**config.mk**
```make
export PLATFORM = ihp-sg13g2
export DESIGN_NAME = spi_tx_packetizer
export DESIGN_NICKNAME = d
export VERILOG_FILES = /design/src/rtl/spi_tx_packetizer.sv
export SDC_FILE = /design/constraint.sdc
export NUM_CORES = 1
export LEC_CHECK = 0
export BUFFER_PORTS_ARGS = -buffer_cell sg13g2_buf_2
export CAP_MARGIN = 10
export CORE_ASPECT_RATIO = 1.25
export CORE_MARGIN = 20
export CORE_UTILIZATION = 60
export DETAILED_ROUTE_END_ITERATION = 8
export GPL_TIMING_DRIVEN = 0
export PLACE_DENSITY = 0.94
export SKIP_LAST_GASP = 1
export SYNTH_ARGS = -nofsm -noshare
export SYNTH_HDL_FRONTEND = slang
export SYNTH_SLANG_ARGS = --single-unit
```
**constraint.sdc**
```tcl
create_clock -name clk_in -period 2.1 [get_ports clk_in]
set_clock_uncertainty 0.2 [all_clocks]
set_input_delay 0.63 -clock clk_in [delete_from_list [all_inputs] [get_ports clk_in]]
set_output_delay 0.63 -clock clk_in [all_outputs]
set_load 0.01 [all_outputs]
```
**src/rtl/spi_tx_packetizer.sv**
```systemverilog
// ---------------------------------------------------------------------------
// spi_tx_packetizer
//
// Store-and-forward packet buffer that sits in front of spi_master_wrapper.
// A tlast-framed AXI-Stream packet is captured into an internal FIFO. Once
// the whole packet is held, the block pulses trigger with num_bytes, streams
// the bytes to the master, then waits for spi_busy to drop before it takes
// the next packet. Packets longer than DEPTH keep their first DEPTH bytes.
// The rest of the packet is accepted and dropped, and trunc_err pulses once.
//
// Optional build macro:
//   SPI_TX_PACKETIZER_STATS_EN - adds saturating 16-bit pkt_count and
//                                trunc_count outputs.
//
// Ports:
//   clk_in         system clock, rising edge
//   rst_in         asynchronous active-low reset
//   s_axis_*       upstream packet stream (tdata/tvalid/tready/tlast)
//   m_axis_*       byte stream to the SPI master (tdata/tvalid/tready/tlast)
//   trigger        one-cycle start pulse to the SPI master
//   num_bytes      transaction length, valid from the trigger cycle onward
//   spi_busy       SPI master busy
//   trunc_err      one-cycle pulse when a packet overflowed the FIFO
//   pkt_count      (stats build) number of trigger pulses, saturating
//   trunc_count    (stats build) number of trunc_err pulses, saturating
//   busy           high whenever the block is not filling
//
// state     | meaning
// ----------+-----------------------------------------------------------
// S_FILL    | accepting packet bytes into the FIFO
// S_DISCARD | FIFO full, dropping bytes up to tlast
// S_ARM     | one cycle: trigger pulse, num_bytes valid
// S_SEND    | streaming FIFO contents to the SPI master
// S_WAIT    | waiting for spi_busy low before the next packet
// ---------------------------------------------------------------------------
module spi_tx_packetizer #(
    parameter int DATA_WIDTH = 8,
    parameter int DEPTH      = 16,
    parameter int CNT_WIDTH  = 32
) (
    input  logic                  clk_in,
    input  logic                  rst_in,
    input  logic [DATA_WIDTH-1:0] s_axis_tdata,
    input  logic                  s_axis_tvalid,
    output logic                  s_axis_tready,
    input  logic                  s_axis_tlast,
    output logic [DATA_WIDTH-1:0] m_axis_tdata,
    output logic                  m_axis_tvalid,
    input  logic                  m_axis_tready,
    output logic                  m_axis_tlast,
    output logic                  trigger,
    output logic [CNT_WIDTH-1:0]  num_bytes,
    input  logic                  spi_busy,
    output logic                  trunc_err,
`ifdef SPI_TX_PACKETIZER_STATS_EN
    output logic [15:0]           pkt_count,
    output logic [15:0]           trunc_count,
`endif
    output logic                  busy
);

    localparam int AW = $clog2(DEPTH);
    localparam logic [AW:0] FULL_CNT = (AW+1)'(DEPTH);
    localparam logic [AW:0] ONE_CNT  = (AW+1)'(1);

    typedef enum logic [2:0] {
        S_FILL,
        S_DISCARD,
        S_ARM,
        S_SEND,
        S_WAIT
    } state_t;

    state_t state, state_nxt;

    logic [DATA_WIDTH-1:0] mem [DEPTH];
    logic [AW:0]           wr_ptr, rd_ptr;
    logic [AW:0]           count, remaining;
    logic                  ready_en;
    logic                  full, empty;
    logic                  in_acc, out_acc;

    assign full    = (wr_ptr[AW] != rd_ptr[AW]) && (wr_ptr[AW-1:0] == rd_ptr[AW-1:0]);
    assign empty   = (wr_ptr == rd_ptr);
    assign in_acc  = s_axis_tvalid && s_axis_tready;
    assign out_acc = m_axis_tvalid && m_axis_tready;
    assign busy    = (state != S_FILL);

    // FIFO head is read combinationally. It is forced to zero outside
    // S_SEND, so the storage (which has no reset) never shows on the port.
    assign m_axis_tdata = (state == S_SEND) ? mem[rd_ptr[AW-1:0]] : '0;

    always_comb begin
        state_nxt     = state;
        s_axis_tready = 1'b0;
        m_axis_tvalid = 1'b0;
        m_axis_tlast  = 1'b0;
        trigger       = 1'b0;
        case (state)
            S_FILL: begin
                // ready_en keeps tready low until the first clock after reset.
                s_axis_tready = ready_en && !full;
                if (s_axis_tvalid && ready_en && !full) begin
                    if (s_axis_tlast)
                        state_nxt = S_ARM;
                    else if (count == FULL_CNT - 1'b1)
                        state_nxt = S_DISCARD;
                end
            end
            S_DISCARD: begin
                s_axis_tready = ready_en;
                if (s_axis_tvalid && ready_en && s_axis_tlast)
                    state_nxt = S_ARM;
            end
            S_ARM: begin
                trigger   = 1'b1;
                state_nxt = S_SEND;
            end
            S_SEND: begin
                m_axis_tvalid = !empty;
                m_axis_tlast  = (remaining == ONE_CNT);
                if (!empty && m_axis_tready && remaining == ONE_CNT)
                    state_nxt = S_WAIT;
            end
            S_WAIT: begin
                if (!spi_busy)
                    state_nxt = S_FILL;
            end
            default: state_nxt = S_FILL;
        endcase
    end

    always_ff @(posedge clk_in or negedge rst_in) begin
        if (!rst_in)
            state <= S_FILL;
        else
            state <= state_nxt;
    end

    always_ff @(posedge clk_in) begin
        if (state == S_FILL && in_acc)
            mem[wr_ptr[AW-1:0]] <= s_axis_tdata;
    end

    // num_bytes and remaining are loaded on the edge that enters S_ARM.
    // That way num_bytes is already valid while trigger is high.
    always_ff @(posedge clk_in or negedge rst_in) begin
        if (!rst_in) begin
            wr_ptr    <= '0;
            rd_ptr    <= '0;
            count     <= '0;
            remaining <= '0;
            num_bytes <= '0;
            trunc_err <= 1'b0;
            ready_en  <= 1'b0;
        end else begin
            ready_en  <= 1'b1;
            trunc_err <= 1'b0;
            if (state == S_FILL && in_acc) begin
                wr_ptr <= wr_ptr + 1'b1;
                count  <= count + 1'b1;
                if (s_axis_tlast) begin
                    num_bytes <= CNT_WIDTH'(count + 1'b1);
                    remaining <= count + 1'b1;
                end else if (count == FULL_CNT - 1'b1) begin
                    trunc_err <= 1'b1;
                end
            end
            if (state == S_DISCARD && in_acc && s_axis_tlast) begin
                num_bytes <= CNT_WIDTH'(count);
                remaining <= count;
            end
            if (out_acc) begin
                rd_ptr    <= rd_ptr + 1'b1;
                remaining <= remaining - 1'b1;
            end
            if (state == S_WAIT && !spi_busy)
                count <= '0;
        end
    end

`ifdef SPI_TX_PACKETIZER_STATS_EN
    always_ff @(posedge clk_in or negedge rst_in) begin
        if (!rst_in) begin
            pkt_count   <= '0;
            trunc_count <= '0;
        end else begin
            if (trigger && pkt_count != 16'hFFFF)
                pkt_count <= pkt_count + 16'd1;
            if (trunc_err && trunc_count != 16'hFFFF)
                trunc_count <= trunc_count + 16'd1;
        end
    end
`endif

endmodule

```
==> flow_metrics.tcl <==
set metrics [dict create \
    gp_congestion 0.488 \
    clkPwrFrac_pct 26.6 \
    dp_hpwl_mm 20.1 \
    max-vdd-ir-drop_v 0.00689 \
    crit_arrival_ns 1.53 \
    yosysUniqueCellTypes 36 \
    diodes 0 \
    wl_per_cell_um 40.3 \
    ant_nets 0 \
    startpoint "rd_ptr[2]" \
    num_io_pins 60 \
    synthCells 579 \
    clock-sinks 159 \
    grt_pass1_vias 5762 \
    powerDensity_nw_per_um2 701 \
    synth_mux_area_share_pct 27.6 \
    critPathCaptureType "output port" \
    holdWs_ns 0.0858 \
    drv_fanout 1 \
    gr-usage-metal4_pct 2.25 \
    grt_pass1_wl_mm 48.5 \
    num-nets-final 876 \
    clk_latency_ns 0.37 \
    combPwrFrac_pct 27.9 \
    multi_input_area_um2 5540 \
    ys_warn_count 1 \
    synthSimpleGateAreaFrac_pct 6.44 \
    pre_cts_ws_ns -0.721 \
    fin_tns_setup_ns -2.06 \
    portBuffers 25 \
    grt_overflow 0 \
    drc 0 \
    layout-drive-gt1-share_pct 17.9 \
    cap_violations 0 \
    synth_xor_area_share_pct 2.55 \
    cp_num_buf_inv 5 \
    worst_slack_ns -0.260 \
    holdBufCountCts 0 \
    critPathMaxStageDelay_ns 0.20 \
    start_util_pct 62.3 \
    synth_comb_area_leader "multiplexers" \
    drt_iter0_drc 488 \
    vias 5831 \
    min_path_type "flop to flop" \
    slew_viol_final 0 \
    yosys.area.top_type "dfrbpq_1" \
    endpoint "m_axis_tdata[3]" \
    rr_endpoint "mem[2][0]" \
    use_metal2_pct 32.7 \
    path_cells "buf_16 > buf_8 > buf_8 > buf_8 > mux4_1 > mux4_1 > nor2b_2 > buf_2" \
    first_pass_iters 4 \
    violations "fanout limit, setup timing" \
    rr_startpoint "wr_ptr[3]" \
    worst-slew-pin-transition_ns 0.474 \
    top_usage_layer "Metal2" \
    track_usage_pct 12.0 \
    r2r.worst_path.cells 13 \
    p_leak_nw 467 \
    clk_pin_slew_ns 0.02 \
    rrSetupSlack_ns 0.06 \
    power_frac_seq_pct 45.5 \
    fillCellCount 744 \
    routed_wl_mm 34.7 \
    dieArea_um2 37700 \
    synth_compound_area_share_pct 1.80 \
    clock.fmax_mhz 424 \
    num_tap_cells 0 \
    die_h_um 212 \
    crit_path_frequent_cell "buf_8" \
    core.rowCount 44 \
    clock_path_buffers 3 \
    cp_slowest_cell "dfrbpq_2" \
    avgSynthCellArea_um2 24.6 \
    relSlewSlack_pct 81.1 \
    switchingPower_mw 2.96 \
    use_metal3_pct 15.1 \
    intPower_mw 9.70 \
    synth_area_leaders "dfrbpq_1 (55%), mux2_1 (17%), mux4_1 (11%)" \
    die_width_um 178 \
    path_max_fanout 8 \
    rsz0062_at_grt "yes" \
    min_period_ns 2.36 \
    status "finished, violations left" \
    finalCritPeriodShare_pct 112 \
    synth_seq_cells 159 \
    path_delay_family "buffers and inverters" \
    via_per_inst 6.77 \
    critPathRequiredTime_ns 1.27 \
    cts.htree.levels 5 \
    setup_viol 10 \
    swShare_pct 23.4 \
    synth_area_um2 14200 \
    path_class "flop to output port" \
    regArea_um2 7790 \
    grt_max_degree 17 \
    synth_top_area_share_pct 54.8 \
    cts_tree "built" \
    core_area_um2 22800 \
    cp.depth 8 \
    grt_antenna_before_repair 1 \
    start_kind "flop" \
    cts_root_buffer "buf_8" \
    syn2layout_area_growth_pct 27.0 \
    cts_buffers 49 \
    ys_seq_area_share_pct 54.8 \
    hold_viol 0 \
]
## placed cells by master (no fill, tap or decap), types with 5 or more instances in the layout
cell type	instances
nand4_1	8
nor2_1	17
buf_1	82
xor2_1	15
a21oi_1	8
nand2_1	16
nor4_2	6
nor2b_1	11
buf_2	34
tiehi	129
o21ai_1	7
buf_8	53
mux4_1	40
tielo	26
buf_4	20
nand3_1	12
dfrbpq_1	157
buf_16	24
inv_1	11
mux2_1	131
xnor2_1	10
a21oi_2	5
## sequential cells by signal, summed over array words and instances (netlist names)
name / count
mem: 128
num_bytes: 6
count: 5
rd_ptr: 5
remaining: 5
wr_ptr: 5
state: 3
ready_en: 1
trunc_err: 1
## cell families after synthesis
logic type / Yosys count
mux: 172
flops: 159
simple gates: 99
buf+inv: 97
compound gates: 25
xor+xnor: 25
other cells: 2
## cell type report
class / count / share of cell area (%)
plain buffers: 84 / 5.67
clock buffers: 49 / 8.32
clock inverters: 1 / 0.0301
inverters: 12 / 0.382
multi-input cells: 321 / 30.7
flip-flops and latches: 159 / 43.1
tie cells: 155 / 6.23
repair buffers: 80 / 5.55
## power by group through the flow
| stage | Sequential [mW] | Combinational (mW) | Clock [mW] |
|---|---|---|---|
| final | 5.76 | 3.53 | 3.37 |
| after floorplan | 5.60 | 2.25 | 0 |
| after detailed placement | 5.71 | 2.87 | 0 |
| after global placement | 5.65 | 2.70 | 0 |
| after global routing | 5.81 | 3.69 | 3.48 |
| after CTS | 5.72 | 3.38 | 3.31 |
## worst min path at each step
stage | startpoint | end | slack [ns] | cells past startpoint
final | rd_ptr[4] | rd_ptr[4] | 0.09 | 1
after detailed placement | rd_ptr[4] | rd_ptr[4] | 0.08 | 1
after global placement | num_bytes[0] | num_bytes[0] | 0.07 | 2
after floorplan | rd_ptr[4] | rd_ptr[4] | 0.06 | 1
after CTS | num_bytes[3] | num_bytes[3] | 0.09 | 2
after global routing | rd_ptr[4] | rd_ptr[4] | 0.1 | 1
## synth_stat cells
cell type,count
nand4_1,8
or3_1,1
a21o_1,1
mux4_1,40
buf_16,1
nor2b_1,15
inv_2,2
mux2_1,132
dfrbpq_1,159
tiehi,1
and2_2,1
or2_1,1
nor4_1,9
nor2_1,18
nand3_1,12
nor4_2,1
a221oi_1,2
xor2_1,15
a21oi_2,2
inv_1,10
nand2b_1,4
tielo,1
a22oi_1,2
o21ai_1,7
nand2_1,16
and3_1,4
nor3_1,4
buf_8,8
buf_2,1
nand2b_2,1
a21oi_1,11
buf_4,15
buf_1,60
and4_1,2
xnor2_1,10
and2_1,2
## routing by layer
metal / wire length (um) / share of wire, %
Metal5: 0 / 0
Metal4: 3210 / 9.2
Metal3: 12800 / 37
Metal2: 18700 / 54
## timing repair
item | CTS | global route
setup buffers | 11 | 11
endpoints found under the hold margin | 0 | 0
resized for setup | 65 | 16
setup endpoints to repair | 149 | 65
pin swaps | 1 | 0
## through the flow
step                      cells  total power [mW]  util [%]  instance area (um2)
after floorplan             732              7.84         -                15300
after global placement      757              8.35      68.2                15600
final                       861              12.7      79.1                18100
after detailed placement    790              8.58      69.2                15800
after global routing        861              13.0      79.1                18100
after CTS                   851              12.4      78.0                17800
(Power assumes the default switching activity.)
